**src/rtl/pipeline_stall_ctrl_pkg.sv**
```systemverilog
// -----------------------------------------------------------------------------
// pipeline_stall_ctrl_pkg
// Shared definitions for the pipeline freeze/flush scheduler:
//   - state_t   : memory-wait FSM encoding (RUN / MEM_WAIT / ERROR)
//   - level_t   : which priority level currently drives the stage controls
//   - defaults  : MEM_TIMEOUT and performance-counter width
// -----------------------------------------------------------------------------
package pipeline_stall_ctrl_pkg;

    typedef enum logic [1:0] {
        STATE_RUN      = 2'd0,
        STATE_MEM_WAIT = 2'd1,
        STATE_ERROR    = 2'd2
    } state_t;

    // Active priority level, highest first. LVL_NONE covers reset and idle.
    typedef enum logic [2:0] {
        LVL_NONE   = 3'd0,
        LVL_ERROR  = 3'd1,
        LVL_MEM    = 3'd2,
        LVL_BRANCH = 3'd3,
        LVL_HAZARD = 3'd4
    } level_t;

    localparam int DEFAULT_MEM_TIMEOUT = 64;
    localparam int DEFAULT_CNT_W       = 32;

endpackage

```
**src/rtl/pipeline_stall_ctrl_sat_counter.sv**
```systemverilog
// -----------------------------------------------------------------------------
// sat_counter
// Saturating up-counter used for the pipeline performance counters.
// Ports:
//   clk    in   system clock
//   rst    in   synchronous active-high reset (clears count)
//   inc    in   increment request for this cycle
//   count  out  W-bit count, holds at all-ones once reached
// -----------------------------------------------------------------------------
module sat_counter #(
    parameter int W = 32
) (
    input  logic         clk,
    input  logic         rst,
    input  logic         inc,
    output logic [W-1:0] count
);

    always_ff @(posedge clk) begin
        if (rst) begin
            count <= '0;
        end else if (inc && (count != {W{1'b1}})) begin
            count <= count + W'(1);
        end
    end

endmodule

```
**src/rtl/pipeline_stall_ctrl.sv**
```systemverilog
// -----------------------------------------------------------------------------
// pipeline_stall_ctrl
// Central freeze/flush scheduler for the 5-stage pipeline (IF, ID, EXE, MEM,
// WB). Merges the ID hazard flag, the EXE taken-branch flag and the MEM-stage
// SRAM handshake into one prioritised set of stage controls, and watches
// memory stalls with a timeout that latches a sticky error.
//
// Optional feature (macro PIPE_PERF_CNT_EN): saturating performance counters
// for hazard stalls, memory freezes and branch flushes. Without the macro the
// counter ports exist but are tied to zero.
//
// Parameters:
//   MEM_TIMEOUT  consecutive stalled memory cycles before mem_err (>= 2)
//   CNT_W        performance counter width
// Ports:
//   clk               in   system clock
//   rst               in   synchronous active-high reset
//   hazard            in   RAW hazard on the instruction in ID
//   branch_taken      in   branch resolved taken in EXE
//   mem_req           in   MEM stage holds a load/store
//   mem_ready         in   SRAM access completed
//   freeze_all        out  hold every pipeline register and the PC
//   pc_freeze         out  hold PC and IF/ID (hazard stall)
//   if_id_flush       out  bubble the IF/ID register
//   id_exe_flush      out  bubble the ID/EXE register
//   mem_err           out  sticky memory-timeout error
//   hazard_stall_cnt  out  cycles stalled by hazard
//   mem_stall_cnt     out  cycles frozen by memory
//   flush_cnt         out  taken-branch flush cycles
// -----------------------------------------------------------------------------
module pipeline_stall_ctrl
    import pipeline_stall_ctrl_pkg::*;
#(
    parameter int MEM_TIMEOUT = DEFAULT_MEM_TIMEOUT,
    parameter int CNT_W       = DEFAULT_CNT_W
) (
    input  logic             clk,
    input  logic             rst,
    input  logic             hazard,
    input  logic             branch_taken,
    input  logic             mem_req,
    input  logic             mem_ready,
    output logic             freeze_all,
    output logic             pc_freeze,
    output logic             if_id_flush,
    output logic             id_exe_flush,
    output logic             mem_err,
    output logic [CNT_W-1:0] hazard_stall_cnt,
    output logic [CNT_W-1:0] mem_stall_cnt,
    output logic [CNT_W-1:0] flush_cnt
);

    localparam int WAIT_W = $clog2(MEM_TIMEOUT + 1);

    state_t            state, state_nxt;
    logic [WAIT_W-1:0] wait_cnt, wait_cnt_nxt;
    logic              mstall;
    level_t            level;

    assign mstall = mem_req & ~mem_ready;

    // -------------------------------------------------------------------------
    // State register
    // -------------------------------------------------------------------------
    // NOTE: all clocked state uses non-blocking assignments so every flop
    // samples pre-edge values regardless of statement order.
    always_ff @(posedge clk) begin
        if (rst) begin
            state    <= STATE_RUN;
            wait_cnt <= '0;
            mem_err  <= 1'b0;
        end else begin
            state    <= state_nxt;
            wait_cnt <= wait_cnt_nxt;
            // ERROR is absorbing, so this stays high until rst.
            mem_err  <= (state_nxt == STATE_ERROR);
        end
    end

    // -------------------------------------------------------------------------
    // Next-state logic
    // The wait counter holds the number of consecutive mstall cycles already
    // completed; the RUN cycle that starts a wait counts as the first one.
    // -------------------------------------------------------------------------
    // NOTE: defaults at the top of every combinational block keep each output
    // assigned on all paths, so no latches are inferred.
    always_comb begin
        state_nxt    = state;
        wait_cnt_nxt = wait_cnt;
        unique case (state)
            STATE_RUN: begin
                if (mstall) begin
                    state_nxt    = STATE_MEM_WAIT;
                    wait_cnt_nxt = WAIT_W'(1);
                end else begin
                    wait_cnt_nxt = '0;
                end
            end
            STATE_MEM_WAIT: begin
                if (!mstall) begin
                    state_nxt    = STATE_RUN;
                    wait_cnt_nxt = '0;
                end else if (wait_cnt == WAIT_W'(MEM_TIMEOUT - 1)) begin
                    state_nxt    = STATE_ERROR;
                end else begin
                    wait_cnt_nxt = wait_cnt + WAIT_W'(1);
                end
            end
            STATE_ERROR: begin
                state_nxt = STATE_ERROR;
            end
            default: begin
                state_nxt    = STATE_RUN;
                wait_cnt_nxt = '0;
            end
        endcase
    end

    // -------------------------------------------------------------------------
    // Output logic: pick the winning priority level, then decode it.
    // A memory stall in RUN freezes immediately (zero-cycle latency); once
    // mem_ready rises the pending branch/hazard acts in that same cycle.
    // -------------------------------------------------------------------------
    always_comb begin
        level = LVL_NONE;
        if (rst) begin
            level = LVL_NONE;
        end else if (state == STATE_ERROR) begin
            level = LVL_ERROR;
        end else if (mstall) begin
            level = LVL_MEM;
        end else if (branch_taken) begin
            // Instruction in ID is squashed, so a concurrent hazard is moot.
            level = LVL_BRANCH;
        end else if (hazard) begin
            level = LVL_HAZARD;
        end
    end

    always_comb begin
        freeze_all   = 1'b0;
        pc_freeze    = 1'b0;
        if_id_flush  = 1'b0;
        id_exe_flush = 1'b0;
        unique case (level)
            LVL_ERROR,
            LVL_MEM: begin
                freeze_all = 1'b1;
            end
            LVL_BRANCH: begin
                if_id_flush  = 1'b1;
                id_exe_flush = 1'b1;
            end
            LVL_HAZARD: begin
                pc_freeze    = 1'b1;
                id_exe_flush = 1'b1;
            end
            default: begin
            end
        endcase
    end

    // -------------------------------------------------------------------------
    // Performance counters
    // -------------------------------------------------------------------------
`ifdef PIPE_PERF_CNT_EN
    sat_counter #(.W(CNT_W)) u_hazard_cnt (
        .clk   (clk),
        .rst   (rst),
        .inc   (level == LVL_HAZARD),
        .count (hazard_stall_cnt)
    );

    sat_counter #(.W(CNT_W)) u_mem_cnt (
        .clk   (clk),
        .rst   (rst),
        .inc   (level == LVL_MEM),
        .count (mem_stall_cnt)
    );

    sat_counter #(.W(CNT_W)) u_flush_cnt (
        .clk   (clk),
        .rst   (rst),
        .inc   (level == LVL_BRANCH),
        .count (flush_cnt)
    );
`else
    assign hazard_stall_cnt = '0;
    assign mem_stall_cnt    = '0;
    assign flush_cnt        = '0;
`endif

endmodule
```
**config.mk**
```make
export PLATFORM = asap7
export DESIGN_NAME = pipeline_stall_ctrl
export DESIGN_NICKNAME = d
export VERILOG_FILES = /design/src/rtl/pipeline_stall_ctrl_pkg.sv /design/src/rtl/pipeline_stall_ctrl_sat_counter.sv /design/src/rtl/pipeline_stall_ctrl.sv
export SDC_FILE = /design/constraint.sdc
export NUM_CORES = 1
export LEC_CHECK = 0
export ABC_AREA = 1
export ABC_CLOCK_PERIOD_IN_PS = 497
export BUFFER_PORTS_ARGS = -buffer_cell BUFx2_ASAP7_75t_R
export CORE_MARGIN = 3
export CORE_UTILIZATION = 43
export CORNER = BC
export CTS_CLUSTER_DIAMETER = 50
export DETAILED_ROUTE_END_ITERATION = 7
export GPL_ROUTABILITY_DRIVEN = 0
export PLACE_DENSITY = 0.84
export SYNTH_ARGS = -nofsm -noshare
export SYNTH_HDL_FRONTEND = slang
export SYNTH_SLANG_ARGS = --single-unit
```
**constraint.sdc**
```tcl
# times in ps, capacitances in fF
create_clock -name clk -period 497 [get_ports clk]
set_clock_uncertainty 20 [all_clocks]
set_input_delay 99.4 -clock clk [delete_from_list [all_inputs] [get_ports clk]]
set_output_delay 99.4 -clock clk [all_outputs]
set_load 1 [all_outputs]
```
Word level (Yosys, flattened, before mapping)
Index checks and enable logic that the tools add are counted.

$add $sub $neg: 1. Reductions and logical operators: 4. Bitwise logic cells: 3. Multiplexer cells: 17. Eq/ne operators: 9.

Operators by type and width (count): $pmux W7 S3 (1); $mux W3 (5); $mux W7 (2); $add A7 B1 Y7 const B (1); $eq A7 B6 Y1 const B (1); $eq A3 B2 Y1 const B (2); $mux W2 (3); $pmux W2 S3 (1); $mux W1 (5); $eq A2 B2 Y1 const B (2); $reduce_or A2 Y1 (2); $eq A3 B1 Y1 const B (1); $eq A3 B3 Y1 const B (1); $ne A3 B3 Y1 const B (1); $eq A2 B1 Y1 const B (1); $logic_not A2 Y1 (1); $not A1 Y1 (2); $reduce_and A2 Y1 (1); $and A1 B1 Y1 (1).

Output and inout bits: 101. Input port bits: 6. Flip-flop bits (word level): 10. Word-level logic and storage cells: 37.

Logic depth before layout (Yosys ltp)
Gate-level depths: netlist of the first run.

Depth in word-level cells: 8. Depth in mapped cells: 7. Mapped depth without buffers: 7.

Least setup slack after synthesis of the first run
OpenSTA, ideal clock, no wires.

Path type: input-to-output. Start point: in rst. End point: out id_exe_flush. Path buffers: 1. Setup slack: 202.5 ps. Cell stages on the path: 3. Data arrival time: 175.1 ps. Cells stage by stage: BUFx2 -> INVx1 -> OA211x2.

Cells in the longest elaborated chain, start to end: 4. Elaborated cells between the ends (all ways): 5. Those cells by class: eq/ne (2); mux (2); reduce/logical (1).

RTL lines: from (decl) (RTL line pipeline_stall_ctrl.sv:38) `input logic rst,`; $mux W3 (*) (RTL line pipeline_stall_ctrl.sv:126) `if (rst) begin`; $eq A3 B3 Y1 / $eq A3 B2 Y1 (equally long branches) (RTL line pipeline_stall_ctrl.sv:145) `unique case (level)`; $reduce_or A2 Y1 (no source line) (*); $mux W1 (*) (RTL line pipeline_stall_ctrl.sv:145); to (decl) (RTL line pipeline_stall_ctrl.sv:46) `output logic id_exe_flush,`.

Every way passes the cells marked *; elsewhere a longest branch is shown, timed or not.

Worst setup path after layout of the first run
Ends and elaborated chain as after synthesis.

==> results by group, run 1 <==
Status
  – Status: completed

Cells and area
  – Fin cells: 224
  – Share of post-route cells with drive strength above 1: 0.148
  – Fill count: 207
  – Layout area overhead: -4.29%
  – Final #Nets: ~190
  – Diodes inserted: 0

Worst setup path
  – Worst setup EP type: primary output
  – Most common cell on crit path: BUFx2
  – CP delay by family, top: buffers and inverters
  – Reg2Reg Launch Point: wait_cnt[0]$_SDFFE_PP0P_
  – WP data arrival: 196 ps
  – Crit Path Category: in -> out
  – CP Launch Type: input pin
  – Slowest cell delay on critical path: between 30 and 40 ps
  – CP max stage cell: OA211x2
  – Reg2Reg Setup Slack: 308 ps
  – Critical path buffers and inverters: 3
  – CP Max Fanout: 8
  – Worst path cell trace: BUFx2 -> INVx1 -> OA211x2 -> BUFx2
  – Crit Reg-Reg Endpoint: wait_cnt[5]$_SDFFE_PP0P_
  – Worst path required time: 378 ps
  – R2R cell count: 7

Clocking
  – Clock-pin slew on the worst setup and hold paths: 14 ps
  – Post-CTS setup buffers: 0
  – H-Tree Depth: 1
  – Skew-Pair Late Insertion Delay: approximately 29 ps
  – CTS Hold Buffers Added: 0
  – PostCTS Resize Cnt: 0
  – Max Root-Sink Buffers: 2
  – TritonCTS clock tree: built
  – TritonCTS Buffers: 3
  – Root buffer cell: BUFx2
  – CTS sink count: 9

STA
  – Hold slack: 28.6 ps
  – Fin crit period: 316 ps
  – FMAX: 3.17 GHz
  – RSZ-0062 raised after global routing: false
  – Max Transition Viols Final: 0
  – Relative slew slack: 0.809
  – Setup_tns: 0 ps
  – Final Hold Fails: 0
  – Final worst slack: 181 ps
  – Final Setup Violations: 0
  – Final period util: 0.635
  – Slew @ Worst Pin: 61.2 ps

Place
  – HPWL Detailed: 455 µm
  – DP Worst Slack: 181 ps
  – Dpl cells: 220
  – Buffers added on ports: 10

Global route
  – Gr ovfl total: 0
  – Global-route wire length before repair: 637 µm
  – Total track usage: 0.0380
  – M3 Use GR: 0.0607
  – Pin count of the biggest net entering global routing: 9
  – M4 usage: 0.0577
  – Vias in the first global route: approximately 950
  – M2 usage: 0.0443
  – Most Crowded Layer GR: M3

Job
  – Max-cap viol count: 0

Die
  – # rows: 21
  – Core footprint: 34.0 µm²
  – Initial core utilization: 0.460
  – Chip Width: 12.0 µm
  – Boundary Pins: around 110
  – Die boundary height: 12.0 µm
  – Die ar.: 145 µm²

Logic synthesis
  – Cell count after synthesis: 170
  – Ys async rst share: 0
  – Syn Area/Cell: 0.0919 µm²
  – Area contributors post-synth: BUFx2 (45%), DFFHQNx1 (17%), NAND2x1 (7.8%), AOI21x1 (4.5%), NOR2x1 (4.5%)
  – Synth cell types: 18
  – Sequential share of the synthesized area: 0.168
  – Post-synth top area share: 0.452
  – Largest area contributor in the netlist: BUFx2
  – Yosys reg bits: 9
  – Synth cell count leaders: BUFx2 (97), INVx1 (14), NAND2x1 (14)
  – Most frequent cell after synthesis: BUFx2
  – Yosys warns: 1
  – Top FF cell, synth: DFFHQNx1
  – Syn Std Cell Area: 15.6 µm²

Hold path
  – Hold path endpoint: wait_cnt[6]$_SDFFE_PP0P_
  – Hold/Removal Path Class: reg -> reg
  – Worst hold path depth: 3
  – Source of the worst hold timing path: wait_cnt[6]$_SDFFE_PP0P_

Detailed routing
  – DR WL/cell: 2.13 µm
  – Pre-antenna DRT Iters: 2
  – Via/cell ratio: 4.13
  – # DRC: 0
  – First-iteration detailed-routing DRC count: 16
  – Total routed wirelength: 476 µm
  – Routed Antenna Nets: 0
  – Total number of vias: 926

Power
  – LEAKAGE: 5.95 nW
  – Worst VDD drop: 1.28 mV
  – Power Density: 4130 nW/µm²
through the flow:
step / power, mW / utilization / cell area [µm²]
after global placement: 0.0402 / 0.432 / 14.7
after floorplan: 0.0545 / - / 19.8
after global routing: 0.0655 / 0.440 / 15.0
after detailed placement: 0.0402 / 0.432 / 14.7
final: 0.0618 / 0.440 / 15.0
after CTS: 0.0604 / 0.440 / 15.0
registers in the layout (all words and copies together) (netlist names):
register	flops
wait_cnt	7
mem_err	1
state	1
cells by family (layout without fill, tap and decap cells):
group	count (synthesis)	in the layout	share of synthesized area
AO/OA/AOI/OAI	13	13	0.0998
other	1	96	0.00280
XOR/XNOR	4	4	0.0410
flip-flops	9	9	0.168
buffers and inverters	111	28	0.492
AND/OR/NAND/NOR	32	32	0.197
power breakdown:
part	internal [mW]	switching, mW
sequential	0.0276	0.000474
combinational	0.00242	0.0108
clock	0.0106	0.00988
layer usage:
metal | wire length [µm] | up-vias
M1 | - | 346
M2 | 108 | 399
M3 | 164 | 120
M4 | 118 | 61
M5 | 84 | 0
M6 | 0 | 0
M7 | 0 | -
cell type report:
cell class              instances  area (µm²)  area share
multi-input cells              49        5.28       0.353
clock buffers                   4       0.292      0.0195
flip-flops and latches          9        2.62       0.175
tie cells                      96        4.20       0.281
inverters                      14       0.612      0.0409
repair buffers                 10       0.729      0.0487
well taps                      42        1.22      0.0819
worst reg2reg max path: stages, from the launching register on:
cell and delay [ps]:
DFFHQNx1 52, NOR2x2 22, NAND2x2 18, NOR2x2 12, NAND2x2 10, OAI21x1 25, NAND2x1 18, AOI21x1 9
worst max-delay path by stage:
stage | startpoint | endpoint | cells past startpoint
5_1_grt | rst | id_exe_flush | 4
3_5_place_dp | rst | id_exe_flush | 4
4_1_cts | rst | id_exe_flush | 4
2_1_floorplan | rst | id_exe_flush | 3
3_3_place_gp | rst | id_exe_flush | 4
6_report | rst | id_exe_flush | 4
layout by cell type (no fill, tap or decap), drive strengths merged:
cell type  synthesis  final
TIELO              1     96
NAND2             16     16
INV               14     14
BUF               97     14
NOR2              10     10
DFFHQN             9      9
AOI21              6      6
OAI21              4      4
XOR2               4      4
AND3               2      2
AND2               2      2
AND4               2      2
OA211              1      1
OA21               1      1
AOI211             1      1
Note: power is estimated with default switching activity, not from simulation.
==> run 2, diff against run 1 <==
--- a/config.mk
+++ b/config.mk
@@ -6,15 +6,15 @@
 export NUM_CORES = 1
 export LEC_CHECK = 0
 export ABC_AREA = 1
-export ABC_CLOCK_PERIOD_IN_PS = 497
+export ABC_CLOCK_PERIOD_IN_PS = 280
 export BUFFER_PORTS_ARGS = -buffer_cell BUFx2_ASAP7_75t_R
 export CORE_MARGIN = 3
-export CORE_UTILIZATION = 43
+export CORE_UTILIZATION = 36
 export CORNER = BC
 export CTS_CLUSTER_DIAMETER = 50
 export DETAILED_ROUTE_END_ITERATION = 7
 export GPL_ROUTABILITY_DRIVEN = 0
-export PLACE_DENSITY = 0.84
+export PLACE_DENSITY = 0.75
 export SYNTH_ARGS = -nofsm -noshare
 export SYNTH_HDL_FRONTEND = slang
 export SYNTH_SLANG_ARGS = --single-unit
==> constraint.sdc (replaced) <==
# times in ps, capacitances in fF
create_clock -name clk -period 280 [get_ports clk]
set_clock_uncertainty 20 [all_clocks]
set_input_delay 56 -clock clk [delete_from_list [all_inputs] [get_ports clk]]
set_output_delay 56 -clock clk [all_outputs]
set_load 1 [all_outputs]
==> run 2 against run 1 <==
  * Sequential power up 78%
  * Power increased by 77%
  * Wire length is 1.5% lower
  * Sequential share of layout area shrank 0.14 points
  * Largest power group unchanged
  * Highest routed layer unchanged
==> results by group, run 2 (synthesis results as in run 1) <==
Status
  – Status: completed

Global route
  – Total track usage: 0.0345 (-0.00355)
  – Vias in the first global route: 982 (+3.6%)
  – Gr ovfl total: 0 (unchanged)
  – Global-route wire length before repair: 634 µm (-0.47%)
  – Pin count of the biggest net entering global routing: 9 (unchanged)

Hold path
  – Hold/Removal Path Class: in -> reg

Cells and area
  – Diodes inserted: 0 (unchanged)
  – Fill count: 244 (+18%)
  – Core Util, Final: 0.372 (-0.0686)
  – Final #Nets: 189 (unchanged)
  – Layout area overhead: -3.55%
  – Commonest non-fill, non-tap cells in the layout: TIELOx1 (96), INVx1 (14), NAND2x1 (14), BUFx2 (14), DFFHQNx1 (9)
  – Largest regs: wait_cnt: 7 flops, mem_err: 1 flops, state: 1 flops
  – Commonest non-fill, non-tap cell in the layout: TIELOx1
  – Top reg by flops: wait_cnt
  – Largest register FFs: 7 (unchanged)
  – Share of post-route cells with drive strength above 1: 0.148 (unchanged)
  – Fin cells: 228 (+1.8%)

Power
  – Gate power share: 0.213 (about the same)
  – Sequential power share: 0.455 (+0.002)
  – Total power: 109 µW (+77%)
  – Power Density: 7260 nW/µm² (+76%)
  – Clk network pwr share: 0.332 (about the same)
  – Switching Fraction: 0.341 (-0.00182)
  – LEAKAGE: 5.95 nW (unchanged)
  – Internal power: 72.1 µW (+78%)
  – P_sw: 37.3 µW (+76%)
  – Worst VDD drop: 2.08 mV (+62%)

STA
  – Final Hold Fails: 0 (unchanged)
  – RSZ-0062 raised after global routing: false
  – FMAX: 4.09 GHz
  – Max Transition Viols Final: 0 (unchanged)
  – Fin crit period: 245 ps
  – Relative slew slack: 0.809 (about the same)
  – Slew @ Worst Pin: 61.2 ps (+0.0132 ps)
  – Setup_tns: 0 ps (unchanged)
  – Final worst slack: 35.3 ps (-146 ps)
  – Final period util: 0.874
  – Final Setup Violations: 0 (unchanged)

Worst setup path
  – Crit Path Category: reg -> out
  – R2R cell count: 6 (-1)
  – Worst setup EP type: primary output
  – Worst path cell trace: NAND2x1 -> INVx1 -> NOR2x1 -> AND4x1 -> BUFx2
  – Reg2Reg Launch Point: wait_cnt[0]$_SDFFE_PP0P_
  – Setup crit start: state[0]$_SDFF_PP0_
  – CP Max Fanout: 4 (-4)
  – Reg2Reg Setup Slack: 91 ps (-217 ps)
  – CP Launch Type: register
  – Worst path required time: 204 ps (-174 ps)
  – Slowest cell delay on critical path: 50 ps (+16 ps)
  – WP data arrival: 169 ps (-28 ps)
  – Crit Reg-Reg Endpoint: mem_err$_SDFF_PP0_
  – CP max stage cell: DFFHQNx1
  – Crit path to: pc_freeze

Place
  – HPWL Detailed: 452 µm (-0.75%)
  – DP Worst Slack: 51.4 ps (-130 ps)
  – Buffers added on ports: 10 (unchanged)
  – Dpl cells: 224 (+1.8%)

Detailed routing
  – M2 WL: 99 µm (-8.3%)
  – First-iteration detailed-routing DRC count: 3 (-13)
  – Via/cell ratio: 4.09 (-1.0%)
  – M3 WL post-DR: 162 µm (-1.2%)
  – Pre-antenna DRT Iters: 2 (unchanged)
  – Routed Antenna Nets: 0 (unchanged)
  – Total routed wirelength: 469 µm (-1.5%)
  – # DRC: 0 (unchanged)
  – M4 wire len: 132 µm (+12%)
  – Total number of vias: 933 (+0.76%)
  – DR WL/cell: 2.06 µm (-3.2%)

Die
  – Initial core utilization: 0.385 (-0.0747)
  – Core footprint: 40.6 µm² (+19%)
  – Boundary Pins: 107 (unchanged)
  – Die boundary height: 12.6 µm (+4.7%)
  – Chip Width: 12.6 µm (+4.7%)
  – # rows: 23 (+9.5%)
  – Die ar.: 158 µm² (+9.5%)

Clocking
  – TritonCTS Buffers: 3 (unchanged)
  – Skew-Pair Late Insertion Delay: 29 ps (about the same)
  – TritonCTS clock tree: built
  – Post-CTS setup buffers: 0 (unchanged)
  – Clock-pin slew on the worst setup and hold paths: 14 ps (about the same)
  – PostCTS Resize Cnt: 0 (unchanged)
  – Max Root-Sink Buffers: 2 (unchanged)
  – H-Tree Depth: 1 (unchanged)
  – Root buffer cell: BUFx2
  – CTS Hold Buffers Added: 0 (unchanged)
  – CTS sink count: 9 (unchanged)

Job
  – Max-cap viol count: 0 (unchanged)
## run 2: area by class of cell
class,count,area (µm²),share of cell area
tap,46,1.34,0.0890
timing repair buffer,10,0.729,0.0484
sequential,9,2.62,0.174
tie,96,4.20,0.279
multi-input combinational,49,5.28,0.350
inverter,14,0.612,0.0406
clock buffer,4,0.292,0.0193
## run 2: how the worst min path moves through the flow
stage,from,to,cells after the start
global placement,wait_cnt[6]$_SDFFE_PP0P_,wait_cnt[6]$_SDFFE_PP0P_,3
finish,rst,wait_cnt[0]$_SDFFE_PP0P_,2
global route,rst,wait_cnt[1]$_SDFFE_PP0P_,2
floorplan,wait_cnt[6]$_SDFFE_PP0P_,wait_cnt[6]$_SDFFE_PP0P_,3
detailed placement,wait_cnt[6]$_SDFFE_PP0P_,wait_cnt[6]$_SDFFE_PP0P_,3
CTS,rst,wait_cnt[0]$_SDFFE_PP0P_,2
## run 2: critical path: cells and delay by family (launching register included)
family        cells  cell delay (ps)
buf+inv           2               27
flops             1               50
simple gates      3               61
## run 2: routing by layer
layer,vias to the layer above,share of wire,global-route usage
M7,-,0,0
M6,0,0,0
M5,0,0.16,0.0319
M4,60,0.28,0.0544
M3,119,0.35,0.0542
M2,408,0.21,0.0370
M1,346,-,-
## run 2: stage by stage
stage                     instance area (µm²)  hold slack [ps]
after floorplan                          19.8             26.5
after global placement                   14.8             28.3
after detailed placement                 14.8             28.5
after CTS                                15.1             22.6
after global routing                     15.1             22.9
final                                    15.1             23.0
## run 2: power groups by stage
stage | registers [mW] | clock network (mW) | logic, mW
2_1_floorplan | 0.0513 | 0 | 0.0455
3_3_place_gp | 0.0513 | 0 | 0.0201
3_5_place_dp | 0.0514 | 0 | 0.0201
4_1_cts | 0.0498 | 0.0369 | 0.0201
5_1_grt | 0.0498 | 0.0384 | 0.0273
6_report | 0.0498 | 0.0363 | 0.0233
==> run 3, diff against run 2 <==
--- a/config.mk
+++ b/config.mk
@@ -6,7 +6,7 @@
 export NUM_CORES = 1
 export LEC_CHECK = 0
 export ABC_AREA = 1
-export ABC_CLOCK_PERIOD_IN_PS = 280
+export ABC_CLOCK_PERIOD_IN_PS = 215
 export BUFFER_PORTS_ARGS = -buffer_cell BUFx2_ASAP7_75t_R
 export CORE_MARGIN = 3
 export CORE_UTILIZATION = 36
@@ -15,6 +15,7 @@
 export DETAILED_ROUTE_END_ITERATION = 7
 export GPL_ROUTABILITY_DRIVEN = 0
 export PLACE_DENSITY = 0.75
+export SETUP_SLACK_MARGIN = 15.0
 export SYNTH_ARGS = -nofsm -noshare
 export SYNTH_HDL_FRONTEND = slang
 export SYNTH_SLANG_ARGS = --single-unit
==> constraint.sdc (replaced) <==
# times in ps, capacitances in fF
create_clock -name clk -period 215 [get_ports clk]
set_clock_uncertainty 20 [all_clocks]
set_input_delay 43 -clock clk [delete_from_list [all_inputs] [get_ports clk]]
set_output_delay 43 -clock clk [all_outputs]
set_load 1 [all_outputs]
==> run 3 against run 2 <==
  * The run now ends with negative setup slack unresolved
  * Global-route usage about the same
  * Critical path depth increased by 1
  * Register-to-register slack lost 61 ps
  * Largest power group unchanged
  * Highest routed layer unchanged
==> results by group, run 3 (synthesis results as in run 1) <==
Status
  – Status: finished with violations
  – Failing checks: negative setup slack

Cells and area
  – Multi-input logic area: 5.28 µm² (unchanged)
  – Top reg by flops: wait_cnt
  – Fin cells: 235 (+3.1%)
  – Fill count: 239 (-2.0%)
  – Layout area overhead: 0.745%
  – Commonest non-fill, non-tap cell in the layout: TIELOx1
  – Largest register FFs: 7 (unchanged)
  – Diodes inserted: 0 (unchanged)
  – Sequential cell area: 2.62 µm² (unchanged)
  – Final #Nets: 196 (+3.7%)
  – Share of post-route cells with drive strength above 1: 0.180 (+0.0315)
  – Largest regs: wait_cnt: 7 flops, mem_err: 1 flops, state: 1 flops
  – Post-route cell area: 15.7 µm² (+4.4%)
  – Commonest non-fill, non-tap cells in the layout: TIELOx1 (96), INVx1 (14), NAND2x1 (14)

STA
  – FMAX: 4.59 GHz
  – Fin crit period: 218 ps
  – Max Transition Viols Final: 0 (unchanged)
  – Final worst slack: -2.77 ps (-38.1 ps)
  – Hold slack: 18.5 ps (-4.51 ps)
  – RSZ-0062 raised after global routing: true
  – Final Setup Violations: 2 (+2)
  – Final period util: 1.01
  – Slew @ Worst Pin: 62.7 ps (+1.46 ps)
  – Relative slew slack: 0.804 (-0.00456)
  – Final Hold Fails: 0 (unchanged)

Power
  – Power Density: 9160 nW/µm² (+26%)
  – LEAKAGE: 6.86 nW (+15%)
  – Worst VDD drop: 2.91 mV (+40%)

Clocking
  – CTS sink count: 9 (unchanged)
  – Skew-Pair Late Insertion Delay: 29 ps (about the same)
  – TritonCTS Buffers: 3 (unchanged)
  – Root buffer cell: BUFx2
  – H-Tree Depth: 1 (unchanged)
  – TritonCTS clock tree: built
  – Clock-pin slew on the worst setup and hold paths: 14 ps (about the same)
  – CTS Hold Buffers Added: 0 (unchanged)
  – Max Root-Sink Buffers: 2 (unchanged)

Die
  – Initial core utilization: 0.385 (unchanged)
  – Boundary Pins: 107 (unchanged)
  – Core footprint: 40.6 µm² (unchanged)
  – Die boundary height: 12.6 µm (unchanged)
  – Chip Width: 12.6 µm (unchanged)
  – # rows: 23 (unchanged)
  – Die ar.: 158 µm² (unchanged)

Worst setup path
  – Crit Path Category: reg -> out
  – Worst setup EP type: primary output
  – Crit path to: id_exe_flush
  – WP data arrival: 155 ps (-14 ps)
  – Worst path required time: 152 ps (-52 ps)
  – CP Max Fanout: 4 (unchanged)
  – CP Launch Type: register
  – Reg2Reg Launch Point: wait_cnt[0]$_SDFFE_PP0P_
  – Reg2Reg Setup Slack: 30 ps (-61 ps)
  – Crit Reg-Reg Endpoint: mem_err$_SDFF_PP0_
  – R2R cell count: 6 (unchanged)
  – Setup crit start: mem_err$_SDFF_PP0_

Job
  – Max-cap viol count: 0 (unchanged)

Detailed routing
  – Via/cell ratio: 4.00 (-2.4%)
  – DR WL/cell: 2.01 µm (-2.4%)
  – Pre-antenna DRT Iters: 2 (unchanged)
  – M3 WL post-DR: 167 µm (+3.1%)
  – Total routed wirelength: 472 µm (+0.64%)
  – M2 WL: 99 µm (unchanged)
  – Total number of vias: 939 (+0.64%)
  – M4 wire len: 130 µm (-1.5%)
  – First-iteration detailed-routing DRC count: 1 (-2)
  – Routed Antenna Nets: 0 (unchanged)
  – # DRC: 0 (unchanged)

Place
  – DP Worst Slack: 19.6 ps (-31.7 ps)
  – Dpl cells: 226 (+0.89%)
  – Buffers added on ports: 10 (unchanged)
  – HPWL Detailed: 449 µm (-0.66%)
  – Area after DPL: 15.0 µm² (+1.2%)

Global route
  – Pin count of the biggest net entering global routing: 9 (unchanged)
  – Global-route wire length before repair: 645 µm (+1.7%)
  – Total track usage: 0.0345 (+0.0000408)
  – Gr ovfl total: 0 (unchanged)
  – Vias in the first global route: 1007 (+2.5%)

Hold path
  – Hold/Removal Path Class: in -> reg
run 3: cell count changes in the layout (fill, tap and decap cells not counted):
cell and change:
BUFx2 -4, BUFx3 +11
run 3: worst min path at each step:
stage	endpoint	slack [ps]	from	depth (start not counted)
floorplan	wait_cnt[6]$_SDFFE_PP0P_	26	wait_cnt[6]$_SDFFE_PP0P_	3
global placement	wait_cnt[6]$_SDFFE_PP0P_	28	wait_cnt[6]$_SDFFE_PP0P_	3
detailed placement	wait_cnt[6]$_SDFFE_PP0P_	28	wait_cnt[6]$_SDFFE_PP0P_	3
CTS	wait_cnt[5]$_SDFFE_PP0P_	18	rst	3
global route	wait_cnt[0]$_SDFFE_PP0P_	19	rst	3
finish	wait_cnt[2]$_SDFFE_PP0P_	19	rst	3
run 3: worst max-delay path: stages, from the launching register on:
cell	delay, ps
DFFHQNx1	38
INVx1	12
NAND2x1	9
INVx1	11
NOR2x1	14
OA211x2	29
BUFx3	14
run 3: layer usage:
layer  vias to the layer above  share of wire  global-route usage
M7                           -              0                   0
M6                           0              0                   0
M5                           0           0.16              0.0314
M4                          58           0.28              0.0517
M3                         120           0.35              0.0568
M2                         401           0.21              0.0370
M1                         360              -                   -
run 3: final cells by class:
class / instances / area share
Clock buffer: 4 / 0.0185
Multi-Input combinational cell: 49 / 0.335
Timing Repair Buffer: 17 / 0.0889
Sequential cell: 9 / 0.167
Tap cell: 46 / 0.0852
Tie cell: 96 / 0.267
Inverter: 14 / 0.0389
run 3: stage by stage:
step	total power [mW]	TNS (ps)	util
2_1_floorplan	0.126	0	-
4_1_cts	0.141	-4.37	0.386
3_3_place_gp	0.0940	0	0.369
3_5_place_dp	0.0940	0	0.369
5_1_grt	0.152	-32.2	0.388
6_report	0.144	-2.90	0.388
run 3: power breakdown:
part | total (mW) | switching [mW] | internal, mW
Sequential | 0.0645 | 0.000756 | 0.0637
Combinational | 0.0330 | 0.0256 | 0.00736
Clock | 0.0468 | 0.0223 | 0.0246
run 3: repair_timing:
| item | in CTS | in global routing |
|---|---|---|
| endpoints found under the setup margin | 4 | 4 |
| gates resized for setup | 4 | 0 |
| setup buffers | 4 | 1 |
| pin swaps | 4 | 2 |
